## config.mk

```make
export PLATFORM = asap7
export DESIGN_NAME = line_burst_arbiter
export DESIGN_NICKNAME = d
export VERILOG_FILES = /design/src/rtl/line_burst_arbiter.sv
export SDC_FILE = /design/constraint.sdc
export NUM_CORES = 1
export LEC_CHECK = 0
export ABC_AREA = 1
export BUFFER_PORTS_ARGS = -buffer_cell BUFx4_ASAP7_75t_R
export CORE_AREA = 1 1 33.6 33.8
export CORNER = WC
export DETAILED_ROUTE_END_ITERATION = 6
export DIE_AREA = 0 0 34.6 34.8
export PLACE_DENSITY = 0.59
export RECOVER_POWER = 100
export SLEW_MARGIN = 0
export SYNTH_ARGS = -nofsm -noshare
export SYNTH_HDL_FRONTEND = slang
export SYNTH_SLANG_ARGS = --single-unit
```

## constraint.sdc

```tcl
# times in ps, capacitances in fF
create_clock -name clk -period 530 [get_ports clk]
set_clock_uncertainty 5 [all_clocks]
set_input_delay 26.5 -clock clk [delete_from_list [all_inputs] [get_ports clk]]
set_output_delay 26.5 -clock clk [all_outputs]
set_load 10 [all_outputs]
```

## src/rtl/line_burst_arbiter.sv

```systemverilog
// Round-robin arbiter between icache and dcache line requests, converting
// each granted 256-bit line transfer into a BEATS x 64-bit memory burst.
module line_burst_arbiter #(
  parameter int unsigned BEATS = 4
) (
  input  logic                  clk,
  input  logic                  rst,

  input  logic                  i_line_read,
  input  logic [31:0]           i_line_addr,
  output logic [BEATS*64-1:0]   i_line_rdata,
  output logic                  i_line_resp,

  input  logic                  d_line_read,
  input  logic                  d_line_write,
  input  logic [31:0]           d_line_addr,
  input  logic [BEATS*64-1:0]   d_line_wdata,
  output logic [BEATS*64-1:0]   d_line_rdata,
  output logic                  d_line_resp,

  output logic                  mem_read,
  output logic                  mem_write,
  output logic [31:0]           mem_addr,
  output logic [63:0]           mem_wdata,
  input  logic [63:0]           mem_rdata,
  input  logic                  mem_resp
);

  localparam int unsigned BW = (BEATS > 1) ? $clog2(BEATS) : 1;

  typedef enum logic [1:0] {
    IDLE,
    RD,
    WR,
    DONE
  } state_t;

  typedef enum logic {
    GNT_I,
    GNT_D
  } gnt_t;

  state_t              state, state_nxt;
  gnt_t                last_grant, grant_nxt;
  logic [BW-1:0]       beat;
  logic [31:0]         addr_q;
  logic [BEATS-1:0][63:0] line_buf;

  logic                i_req;
  logic                d_req;
  logic                last_beat;
  logic [31:0]         sel_addr;

  assign i_req     = i_line_read;
  assign d_req     = d_line_read | d_line_write;
  assign last_beat = mem_resp && (beat == BW'(BEATS - 1));
  assign sel_addr  = (grant_nxt == GNT_D) ? d_line_addr : i_line_addr;

  // State register
  always_ff @(posedge clk) begin
    if (rst) begin
      state <= IDLE;
    end else begin
      state <= state_nxt;
    end
  end

  // Next-state and arbitration
  always_comb begin
    state_nxt = state;
    grant_nxt = last_grant;
    unique case (state)
      IDLE: begin
        if (i_req && d_req) begin
          grant_nxt = (last_grant == GNT_D) ? GNT_I : GNT_D;
        end else if (i_req) begin
          grant_nxt = GNT_I;
        end else if (d_req) begin
          grant_nxt = GNT_D;
        end
        // a simultaneous dcache read+write resolves to a writeback
        if (i_req || d_req) begin
          state_nxt = (grant_nxt == GNT_D && d_line_write) ? WR : RD;
        end
      end
      RD, WR: begin
        if (last_beat) begin
          state_nxt = DONE;
        end
      end
      DONE: begin
        state_nxt = IDLE;
      end
      default: begin
        state_nxt = IDLE;
      end
    endcase
  end

  // Datapath: grant bookkeeping, address latch, beat counter, line buffer
  always_ff @(posedge clk) begin
    if (rst) begin
      last_grant <= GNT_D;
      beat       <= '0;
      addr_q     <= '0;
      line_buf   <= '0;
    end else begin
      unique case (state)
        IDLE: begin
          if (state_nxt != IDLE) begin
            last_grant <= grant_nxt;
            beat       <= '0;
            addr_q     <= sel_addr & 32'hFFFF_FFE0;
            if (state_nxt == WR) begin
              line_buf <= d_line_wdata;
            end
          end
        end
        RD: begin
          if (mem_resp) begin
            line_buf[beat] <= mem_rdata;
            beat           <= beat + 1'b1;
          end
        end
        WR: begin
          if (mem_resp) begin
            beat <= beat + 1'b1;
          end
        end
        DONE: begin
        end
        default: begin
        end
      endcase
    end
  end

  // Outputs decode directly from registered state, so they are glitch-free
  // and rise the cycle after the grant.
  always_comb begin
    mem_read     = (state == RD);
    mem_write    = (state == WR);
    mem_addr     = addr_q;
    mem_wdata    = line_buf[beat];
    i_line_resp  = (state == DONE) && (last_grant == GNT_I);
    d_line_resp  = (state == DONE) && (last_grant == GNT_D);
    i_line_rdata = line_buf;
    d_line_rdata = line_buf;
  end

endmodule

```

==> metrics.md, run 1 <==
| Metric | Value |
|---|---|
| Post-synth top cells | `INVx1 (549), OAI21x1 (517), BUFx2 (456), AOI21x1 (440), DFFHQNx1 (288)` |
| Worst-margin pin slew | `266 ps` |
| Pin count of the biggest net entering global routing | `65` |
| First-pass GRT wire length | `18,900 um` |
| DRC errors left | `0` |
| CTS tree | `done` |
| Via-per-instance ratio | `6.83` |
| Core box area | `0.00106 mm^2` |
| Yosys cell types | `22` |
| Final worst slack | `-28.9 ps` |
| Initial Util | `around a third` |
| Clock buffer count from CTS | `21` |
| Row count | `121` |
| Synth warnings | `1` |
| GRT Residual Overflow | `0` |
| Min Tclk post-route | `559 ps` |
| Die Ht | `34.8 um` |
| Setup TNS | `-1039 ps` |
| Asr flop ratio synth | `0%` |
| Max transition margin | `between 15 and 20%` |
| Unrepaired setup endpoints after global routing | `true` |
| # clock sinks | `roughly 290` |
| Run status | `finished, violations left` |
| CTS Root Cell | `BUFx8` |
| # H-tree levels | `1` |
| TritonRoute pass-1 iters | `4` |
| Sequential fraction of the synthesis area | `24.6%` |
| Most numerous cell in the Yosys netlist | `INVx1` |
| Area leader, netlist | `DFFHQNx1` |
| Cell area after layout | `just over 500 um^2` |
| Fin crit share | `105%` |
| Clock Tree Buf Depth | `3` |
| Number of global-route vias before repair | `31,000` |
| Pins Over Slew Limit | `0` |
| Ports | `1,002` |
| Hold crit path type | `input port to flop` |
| Synth Cell Area | `341 um^2` |
| Critical path fanouts, max | `12` |
| CP top delay family | `buffers and inverters` |
| Worst skew pair latency | `138 ps` |
| Most common flop cell mapped by yosys | `DFFHQNx1` |
| Via count | `about 34,000` |
| CP Capture Type | `output pin` |
| Die W | `around 35 um` |
| Finish-stage setup viols | `82` |
| Ranking of synthesized cells by area | `DFFHQNx1 (25%), OAI21x1 (18%), AOI21x1 (15%), BUFx2 (9.7%), NAND3x1 (9.1%)` |
| DP Area | `~430 um^2` |
| Max_cap viols | `0` |
| Hold Fails Final Rpt | `0` |
| Post-DP HPWL | `9660 um` |
| FF+latch count, synth | `288` |
| DRT Wirelength | `13,500 um` |
| CP max stage cell | `DFFHQNx3` |
| Yosys top cell area share | `around 25%` |
| Ant diodes | `0` |
| Crit-path cells | `BUFx6f -> NOR2x2 -> BUFx12f -> BUFx12f -> AO22x2 -> AO21x1 -> BUFx6f` |
| CP required | `499 ps` |
| Avg WL per Cell | `2.68 um` |
| Critical Path AT | `approximately 530 ps` |
| DIE AREA | `0.00120 mm^2` |
| Crit-path max cell delay | `123 ps` |
| Area Overhead vs Synth | `48.0%` |
| Leakage | `7010 nW` |
| CP bufs+invs | `4` |
| Buffers on Ports | `986` |
| Total track usage | `12.7%` |
| VDD IR max | `4070 uV` |
| Post-Syn Area per Cell | `0.111 um^2` |
| Fmax | `1790 MHz` |
| Clk pin slew, worst setup/hold paths | `23 ps` |
| Violated checks | `setup timing` |
| Pre-CTS setup slack | `approximately 45 ps` |
| Power Density | `5530 mW/mm^2` |
| Share of cells above drive strength 1 | `49.2%` |
| Final GP Congestion | `between 0.5 and 0.6` |
| 1st-iter DRT viols | `399` |
| Critical Setup Path Class | `flop to output pin` |
| Critical path launch point type | `flop` |
| Cells after Synth | `3,065` |
| Final net count | `5,105` |
| Antenna viol nets, final | `0` |
## path summary, 6_finish.rpt
| check | start | endpoint | cells after the start | slack, ps |
|---|---|---|---|---|
| setup / recovery | beat[0] | mem_wdata[34] | 7 | -29 |
| hold / removal | i_line_read | state[1] | 5 | 2 |
| setup reg to reg | beat[0] | d_line_rdata[140] | 9 | -10 |
| hold reg to reg | d_line_rdata[38] | d_line_rdata[38] | 3 | 95 |
## layer usage
layer | global-route usage (%) | vias up | routed length (um)
M7 | 0 | - | 0
M6 | 0 | 2 | 0
M5 | 3.90 | 4 | 647
M4 | 4.91 | 663 | 1660
M3 | 25.2 | 2447 | 6390
M2 | 28.2 | 18400 | 4790
M1 | - | 12900 | -
## worst reg2reg max path: cells and delay by family (launching register included)
| kind | cells | stage delay [ps] |
|---|---|---|
| flip-flops | 1 | 123 |
| AO/OA/AOI/OAI | 3 | 135 |
| buffers and inverters | 6 | 260 |
## cell type report
cell class                      count  area [um^2]
Clock buffer                       33         8.34
Sequential cell                   288         84.1
Clock inverter                      5        0.467
Inverter                          552         24.4
Timing Repair Buffer             2141          182
Fill cell                        5891          559
Tap cell                          303         8.84
Tie cell                            5        0.219
Multi-Input combinational cell   1706          196
## kinds of logic after synthesis
kind of cell           Yosys count  share of synthesized area [%]
AO/OA/AOI/OAI                 1180                           39.3
buffers and inverters         1070                           18.5
flip-flops                     288                           24.6
other                            1                         0.0128
AND/OR/NAND/NOR                526                           17.7
## per-stage QoR
stage	utilization [%]	std cells	total power, mW	hold WS, ps
after detailed placement	40.1	3980	2.20	66.5
after global placement	40.1	3980	2.20	66.2
after floorplan	-	3069	1.85	34.4
after global routing	47.5	5033	2.87	-0.287
final	47.5	5033	2.79	2.30
after CTS	47.4	4859	2.83	-83.0
## state kept, by name, indices dropped and copies added (netlist names)
| signal | cells |
|---|---|
| beat | 2 |
| d_line_rdata | 256 |
| last_grant | 1 |
| mem_addr | 27 |
| state | 2 |
## repair_timing
item	in CTS	in global routing
cloned	17	6
hold buffers	811	152
setup buffers	13	17
pin swaps	18	18
hold endpoints to repair	287	66
endpoints found under the setup margin	64	95
## power by group
part | switching, mW | total [mW] | internal, mW | leakage (nW)
registers | 0.0490 | 0.666 | 0.616 | 775
clock network | 0.210 | 0.470 | 0.260 | 185
logic | 1.10 | 1.66 | 0.547 | 6050
total | 1.36 | 2.79 | 1.42 | 7010
## cell usage in the layout, fill, tap and decap left out
cell type | Yosys | final
BUFx10 | 0 | 9
OAI21x1 | 517 | 517
BUFx3 | 59 | 32
AO22x1 | 63 | 21
NOR2x1 | 139 | 120
INVx3 | 2 | 6
BUFx4f | 1 | 9
INVx8 | 0 | 1
BUFx6f | 0 | 106
AND2x4 | 0 | 2
BUFx2 | 456 | 1577
AOI21x1 | 440 | 440
AND2x2 | 69 | 67
DFFHQNx3 | 0 | 3
AO21x1 | 158 | 153
INVx2 | 1 | 1
BUFx12f | 0 | 23
BUFx24 | 0 | 2
OA21x2 | 2 | 2
NOR2x2 | 0 | 19
AO21x2 | 0 | 5
INVx1 | 549 | 545
BUFx5 | 1 | 6
DFFHQNx1 | 288 | 285
AO22x2 | 0 | 42
AND3x1 | 1 | 1
BUFx4 | 1 | 384
OR3x1 | 1 | 1
BUFx8 | 0 | 4
NAND2x1 | 120 | 119
BUFx16f | 0 | 22
NAND3x1 | 194 | 194
INVx5 | 0 | 1
TIELOx1 | 1 | 5
INVx4 | 0 | 3
NAND2x2 | 2 | 3
No activity file was read; power rests on OpenSTA's default activity.
==> run 2: changes to the inputs <==
clock period = 560 ps   (was 530 ps; I/O delays follow)
==> run 2 against run 1 <==
The flow still finishes with violations (setup timing). Die area did not move. Clock power fell by 3%. Combinational power fell by 7%. Largest cell class unchanged. Final cell count fell by 0.97%.
==> metrics.md, run 2 (synthesis gave the netlist of run 1 again) <==
| Metric | Value |
|---|---|
| CTS Root Cell | `BUFx8 (unchanged)` |
| 1st-iter DRT viols | `383 (was 399)` |
| Antenna viol nets, final | `0 (unchanged)` |
| Reg power frac | `23.9% (about the same)` |
| Pre-CTS setup slack | `55.5 ps (was 44.7 ps)` |
| Unrepaired setup endpoints after global routing | `true (unchanged)` |
| Fin crit share | `102%` |
| Max transition margin | `15.2% (was 17.0%)` |
| Hold crit path type | `input port to flop (unchanged)` |
| GRT Residual Overflow | `0 (unchanged)` |
| VDD IR max | `3530 uV (was 4070 uV)` |
| Wire length on M2 | `4650 um (was 4790 um)` |
| Post-DP HPWL | `9790 um (was 9660 um)` |
| Power Density | `5260 mW/mm^2 (was 5530 mW/mm^2)` |
| DIE AREA | `0.00120 mm^2 (unchanged)` |
| Commonest non-fill, non-tap cell in the layout | `BUFx2 (unchanged)` |
| Die Ht | `34.8 um (unchanged)` |
| Area Overhead vs Synth | `46.8% (was 48.0%)` |
| Critical Path AT | `537 ps (was 527 ps)` |
| Setup TNS | `-34.8 ps (was -1039 ps)` |
| Number of global-route vias before repair | `30,400 (was 31,000)` |
| Critical Setup Path Class | `flop to output pin (unchanged)` |
| Initial Util | `32.1% (unchanged)` |
| Pwr Total | `2.64 mW (was 2.79 mW)` |
| Final net count | `5,058 (was 5,105)` |
| Final core utilization | `47.1% (was 47.5%)` |
| Buffers on Ports | `986 (unchanged)` |
| Via count | `33,700 (was 34,400)` |
| Row count | `121 (unchanged)` |
| Clock power share | `17.2% (was 16.8%)` |
| Sw frac | `48.6% (was 48.7%)` |
| CP required | `527 ps (was 499 ps)` |
| Max reg flops | `256 (unchanged)` |
| Share of cells above drive strength 1 | `48.4% (was 49.2%)` |
| Clock Tree Buf Depth | `3 (unchanged)` |
| Max_cap viols | `0 (unchanged)` |
| Critical path fanouts, max | `39 (was 12)` |
| Final worst slack | `-10.3 ps (was -28.9 ps)` |
| CP Capture Type | `output pin (unchanged)` |
| Fmax | `between 1500 and 2000 MHz` |
| Finish-stage setup viols | `6 (was 82)` |
| Total track usage | `12.1% (was 12.7%)` |
| DRT Wirelength | `12,900 um (was 13,500 um)` |
| Ports | `1,002 (unchanged)` |
| Internal | `1.35 mW (was 1.42 mW)` |
| Pin count of the biggest net entering global routing | `54 (was 65)` |
| Critical path launch point type | `flop (unchanged)` |
| Hold WS | `5.61 ps (was 2.30 ps)` |
| # H-tree levels | `1 (unchanged)` |
| Worst skew pair latency | `136 ps (was 138 ps)` |
| First-pass GRT wire length | `18,100 um (was 18,900 um)` |
| Ant diodes | `0 (unchanged)` |
| Core box area | `0.00106 mm^2 (unchanged)` |
| M4 WL post-DR | `1510 um (was 1660 um)` |
| DRC errors left | `0 (unchanged)` |
| Worst-margin pin slew | `271 ps (was 266 ps)` |
| Avg WL per Cell | `2.59 um (was 2.68 um)` |
| Run status | `finished, violations left (unchanged)` |
| Die W | `34.6 um (unchanged)` |
| Min Tclk post-route | `570 ps` |
| Clk pin slew, worst setup/hold paths | `24 ps (was 23 ps)` |
| Final GP Congestion | `0.594 (was 0.598)` |
| TritonRoute pass-1 iters | `4 (unchanged)` |
| Via-per-instance ratio | `6.76 (was 6.83)` |
| Psw | `1.28 mW (was 1.36 mW)` |
| # clock sinks | `288 (unchanged)` |
| Clock buffer count from CTS | `21 (unchanged)` |
| Violated checks | `setup timing (unchanged)` |
| Comb pwr share | `58.9% (was 59.3%)` |
| Most frequent cells in the layout | `BUFx2 (1,451), INVx1 (545), OAI21x1 (517) (was BUFx2 (1,577), INVx1 (545), OAI21x1 (517))` |
| Wire length on M3 | `6080 um (was 6390 um)` |
| CTS tree | `done (unchanged)` |
| Leakage | `6970 nW (was 7010 nW)` |
| Hold Fails Final Rpt | `0 (unchanged)` |
| Pins Over Slew Limit | `0 (unchanged)` |
run 2: cell types whose count changed in the layout (fill, tap and decap cells not counted), moves of 3 or more:
cell,previous run,this run
NOR2x1,120,131
BUFx6f,106,103
BUFx12f,23,10
BUFx4,384,477
BUFx10,9,3
BUFx2,1577,1451
BUFx5,6,9
NOR2x2,19,8
BUFx3,32,37
BUFx4f,9,4
run 2: worst paths after layout:
| kind | cells after the start | from | end | slack [ps] |
|---|---|---|---|---|
| hold / removal | 5 | mem_rdata[27] | d_line_rdata[155] | 6 |
| setup reg to reg | 11 | state[0] | d_line_rdata[254] | 18 |
| hold reg to reg | 3 | d_line_rdata[38] | d_line_rdata[38] | 95 |
| setup / recovery | 6 | beat[0] | mem_wdata[19] | -10 |
run 2: layout make-up:
type	instances	area, um^2
Clock buffer	29	8.19
Clock inverter	7	1.47
Fill cell	5913	563
Inverter	552	24.4
Multi-Input combinational cell	1706	195
Sequential cell	288	84.1
Tap cell	303	8.84
Tie cell	5	0.219
Timing Repair Buffer	2094	178
run 2: power by group through the flow:
stage | Clock (mW) | Combinational (mW) | Sequential [mW]
floorplan | 0 | 1.12 | 0.638
finish | 0.454 | 1.55 | 0.630
global placement | 0 | 1.44 | 0.644
CTS | 0.460 | 1.58 | 0.630
detailed placement | 0 | 1.44 | 0.645
global route | 0.475 | 1.60 | 0.634
run 2: critical path: stages (launching register included):
cell and delay (ps):
DFFHQNx3 130, BUFx6f 42, NOR2x2 29, BUFx16f 45, AO22x1 53, AO21x1 36
BUFx6f 42
run 2: timing repair:
item	CTS	global route
setup endpoints to repair	64	64
hold buffers	807	137
setup buffers	5	9
endpoints found under the hold margin	288	65
pin swaps	30	30
gates cloned	1	7
run 2: metrics by stage:
step | area, um^2 | std cells
CTS | 498 | 4831
global placement | 427 | 3982
floorplan | 341 | 3069
finish | 501 | 4984
detailed placement | 427 | 3982
global route | 501 | 4984
run 2: routing by layer:
metal	part of all wire, %	GRT usage [%]	vias up
M1	-	-	12800
M2	36	26.8	18000
M3	47	23.8	2278
M4	12	4.68	656
M5	5.1	3.82	4
M6	0	0	2
M7	0.023	0	-
==> run 3: changes to the inputs <==
ABC_AREA = unset   (was 1)
CORE_AREA = 1 1 33.1 33.3   (was 1 1 33.6 33.8)
DIE_AREA = 0 0 34.1 34.3   (was 0 0 34.6 34.8)
GPL_TIMING_DRIVEN = 0   (was unset)
PLACE_DENSITY = 0.56   (was 0.59)
SKIP_LAST_GASP = 1   (was unset)
==> run 3 against run 2 <==
Global-route usage up 2.1 points. Sequential cell count unchanged. Synthesized area down 12%. Core utilization down 5.7 points. Critical path depth up 3. Non-clock buffer count up 12. Synthesized cell count down 15%. Sequential share of layout area up 2.9 points. Hold slack better by 1.7 ps. Highest routed layer is now M6. Sequential power down 3.2%. The flow now finishes without violations. Cell area down 15%. Worst setup slack better by 22 ps.
==> metrics.md, run 3 <==
| Metric | Value |
|---|---|
| Yosys top cell area share | `28.1% (was 24.6%)` |
| Run status | `finished, final reports clean (was finished, violations left)` |
| Post-synth top cells | `BUFx2 (477), AO21x1 (365), OA211x2 (323), INVx1 (292), DFFHQNx1 (288) (was INVx1 (549), OAI21x1 (517), BUFx2 (456), AOI21x1 (440), DFFHQNx1 (288))` |
| Crit-path cells | `BUFx6f -> BUFx6f -> INVx1 -> AND5x1 -> BUFx2 -> BUFx2 -> OR3x1 -> OA211x2 -> BUFx6f (was BUFx6f -> NOR2x2 -> BUFx16f -> AO22x1 -> AO21x1 -> BUFx6f)` |
| Share of cells above drive strength 1 | `63.6% (was 48.4%)` |
| Max_cap viols | `0 (unchanged)` |
| Final GP Congestion | `0.619 (was 0.594)` |
| Commonest non-fill, non-tap cell in the layout | `BUFx2 (unchanged)` |
| Critical path fanouts, max | `10 (was 39)` |
| Clk pin slew, worst setup/hold paths | `23 ps (was 24 ps)` |
| Fin crit share | `97.9% (was 102%)` |
| Power Density | `6010 mW/mm^2 (was 5260 mW/mm^2)` |
| FF-to-FF setup slack | `12 ps (was 18 ps)` |
| Die W | `34.1 um (was 34.6 um)` |
| Pin count of the biggest net entering global routing | `20 (was 54)` |
| DRC errors left | `0 (unchanged)` |
| Row count | `119 (was 121)` |
| Fmax | `1820 MHz (was 1750 MHz)` |
| Seq. cell area | `84.0 um^2 (was 84.1 um^2)` |
| CP required | `665 ps (was 527 ps)` |
| Area Overhead vs Synth | `42.4% (was 46.8%)` |
| Most used cell, CP | `BUFx6f (unchanged)` |
| Core box area | `0.00103 mm^2 (was 0.00106 mm^2)` |
| Hold crit path type | `input port to flop (unchanged)` |
| Total track usage | `14.2% (was 12.1%)` |
| Yosys cell types | `24 (was 22)` |
| DIE AREA | `0.00117 mm^2 (was 0.00120 mm^2)` |
| DP Area | `409 um^2 (was 427 um^2)` |
| # H-tree levels | `1 (unchanged)` |
| Number of global-route vias before repair | `27,100 (was 30,400)` |
| Worst-margin pin slew | `189 ps (was 271 ps)` |
| Cells after Synth | `2,616 (was 3,065)` |
| Critical Path AT | `653 ps (was 537 ps)` |
| Most numerous cell in the Yosys netlist | `BUFx2 (was INVx1)` |
| Max reg flops | `256 (unchanged)` |
| Clock power share | `16.5% (was 17.2%)` |
| Asr flop ratio synth | `0% (unchanged)` |
| DRT Wirelength | `14,600 um (was 12,900 um)` |
| Initial Util | `29.1% (was 32.1%)` |
| 1st-iter DRT viols | `663 (was 383)` |
| Most frequent cells in the layout | `BUFx2 (1,421), BUFx4 (470), AO21x1 (365) (was BUFx2 (1,451), INVx1 (545), OAI21x1 (517))` |
| Most common flop cell mapped by yosys | `DFFHQNx1 (unchanged)` |
| Critical Setup Path Class | `flop to flop (was flop to output pin)` |
| Ranking of synthesized cells by area | `DFFHQNx1 (28%), OA211x2 (13%), BUFx2 (12%), AO21x1 (11%), BUFx6f (9.9%) (was DFFHQNx1 (25%), OAI21x1 (18%), AOI21x1 (15%), BUFx2 (9.7%), NAND3x1 (9.1%))` |
| Synth warnings | `1 (unchanged)` |
| Filler cells | `5,731 (was 5,913)` |
| Buffers on Ports | `986 (unchanged)` |
| Reg-to-Reg Start | `beat[0] (was state[0])` |
| Reg2Reg Depth | `9 (was 11)` |
| Max transition margin | `40.9% (was 15.2%)` |
| Avg WL per Cell | `3.37 um (was 2.59 um)` |
| First-pass GRT wire length | `19,400 um (was 18,100 um)` |
| Hold Fails Final Rpt | `0 (unchanged)` |
| CP max stage cell | `BUFx2 (was DFFHQNx3)` |
| Clock Tree Buf Depth | `3 (unchanged)` |
| Ports | `1,002 (unchanged)` |
| Critical path launch point type | `flop (unchanged)` |
| Unrepaired setup endpoints after global routing | `true (unchanged)` |
| VDD IR max | `2970 uV (was 3530 uV)` |
| Crit path from | `beat[0] (unchanged)` |
| Area of the multi-input gates | `129 um^2 (was 195 um^2)` |
| Sw frac | `44.9% (was 48.6%)` |
| Via-per-instance ratio | `7.22 (was 6.76)` |
| Synth Cell Area | `299 um^2 (was 341 um^2)` |
| Via count | `31,200 (was 33,700)` |
| Sequential fraction of the synthesis area | `28.1% (was 24.6%)` |
| # clock sinks | `288 (unchanged)` |
| Area leader, netlist | `DFFHQNx1 (unchanged)` |
| CTS Root Cell | `BUFx8 (unchanged)` |
| Comb pwr share | `59.6% (was 58.9%)` |
| GRT Residual Overflow | `0 (unchanged)` |
| Pwr Total | `2.56 mW (was 2.64 mW)` |
| Final net count | `4,404 (was 5,058)` |
| Cell area after layout | `426 um^2 (was 501 um^2)` |
| Leakage | `6860 nW (was 6970 nW)` |
| Reg power frac | `23.9% (about the same)` |
| Crit-path max cell delay | `89 ps (was 130 ps)` |
| CP endpoint | `d_line_rdata[83] (was mem_wdata[19])` |
| Psw | `1.15 mW (was 1.28 mW)` |
| Worst reg2reg endpoint | `d_line_rdata[83] (was d_line_rdata[254])` |
| CTS tree | `done (unchanged)` |
| Finish-stage setup viols | `0 (was 6)` |
| Internal | `1.40 mW (was 1.35 mW)` |
| Pins Over Slew Limit | `0 (unchanged)` |
| Clock buffer count from CTS | `21 (unchanged)` |
| Post-DP HPWL | `11,600 um (was 9790 um)` |
| Antenna viol nets, final | `0 (unchanged)` |
| Die Ht | `34.3 um (was 34.8 um)` |
| Post-Syn Area per Cell | `0.114 um^2 (was 0.111 um^2)` |
| TritonRoute pass-1 iters | `4 (unchanged)` |
| Min Tclk post-route | `548 ps (was 570 ps)` |
| Ant diodes | `0 (unchanged)` |
| CP Capture Type | `flop (was output pin)` |
| FF+latch count, synth | `288 (unchanged)` |
| Worst skew pair latency | `136 ps (about the same)` |
run 3: logic make-up (layout without fill, tap and decap cells):
| family | count (synthesis) | count (layout) | share of synthesized area [%] |
|---|---|---|---|
| other cells | 1 | 5 | 0.0146 |
| xor+xnor | 1 | 1 | 0.0536 |
| compound gates | 797 | 797 | 28.3 |
| simple gates | 502 | 502 | 14.7 |
| buf+inv | 1027 | 2435 | 28.8 |
| flops | 288 | 288 | 28.1 |
run 3: worst min path at each step:
stage                       from  slack (ps)                 to  cells past startpoint
2_1_floorplan                rst          32         last_grant                      1
3_3_place_gp                 rst          71         last_grant                      2
3_5_place_dp                 rst          72         last_grant                      2
4_1_cts        d_line_wdata[154]         0.5  d_line_rdata[154]                      4
5_1_grt        d_line_wdata[245]         0.3  d_line_rdata[245]                      4
6_report       d_line_wdata[147]           7  d_line_rdata[147]                      4
run 3: timing repair:
item	4_1_cts	5_1_grt
setup buffers	6	2
gates cloned	0	0
setup endpoints to repair	218	152
resized for setup	81	15
hold endpoints to repair	262	1
hold buffers	378	1
run 3: cell type report:
type	instances	share of cell area (%)
plain buffers	733	16.3
clock buffers	34	1.86
clock inverters	3	0.0788
inverters	292	3.00
multi-input cells	1300	30.3
flip-flops and latches	288	19.7
well taps	298	2.04
tie cells	5	0.0514
repair buffers	1373	26.6
run 3: critical path, delay by kind of cell (launching register included):
| kind | cells | cell delay (ps) |
|---|---|---|
| and+or+nand+nor | 2 | 111 |
| buffers and inverters | 6 | 278 |
| DFF | 1 | 80 |
| AOI/OAI and AO/OA | 1 | 40 |
run 3: through the flow:
stage / utilization, % / hold WS, ps / TNS [ps] / setup WS [ps] / instances
6_report: 41.4 / 7.27 / 0 / 11.7 / 4326
3_5_place_dp: 39.7 / 71.8 / -977 / -21.4 / 3904
3_3_place_gp: 39.7 / 71.3 / -658 / -19.8 / 3904
5_1_grt: 41.4 / 0.342 / -79.5 / -4.79 / 4326
2_1_floorplan: - / 31.8 / 0 / 115 / 2620
4_1_cts: 43.4 / 0.549 / -11.6 / -2.74 / 4323
run 3: power groups by stage:
stage	combinational, mW	clock, mW	sequential, mW
final	1.52	0.423	0.610
after global routing	1.57	0.441	0.613
after CTS	1.62	0.425	0.611
after detailed placement	1.56	0	0.626
after global placement	1.56	0	0.626
after floorplan	1.14	0	0.623
run 3: routing by layer:
layer,vias up,global-route usage (%),wire length [um]
M5,4,3.99,706
M2,16800,31.4,5400
M6,0,0,1
M7,-,0,0
M3,2655,27.9,6650
M1,11200,-,-
M4,627,6.18,1820
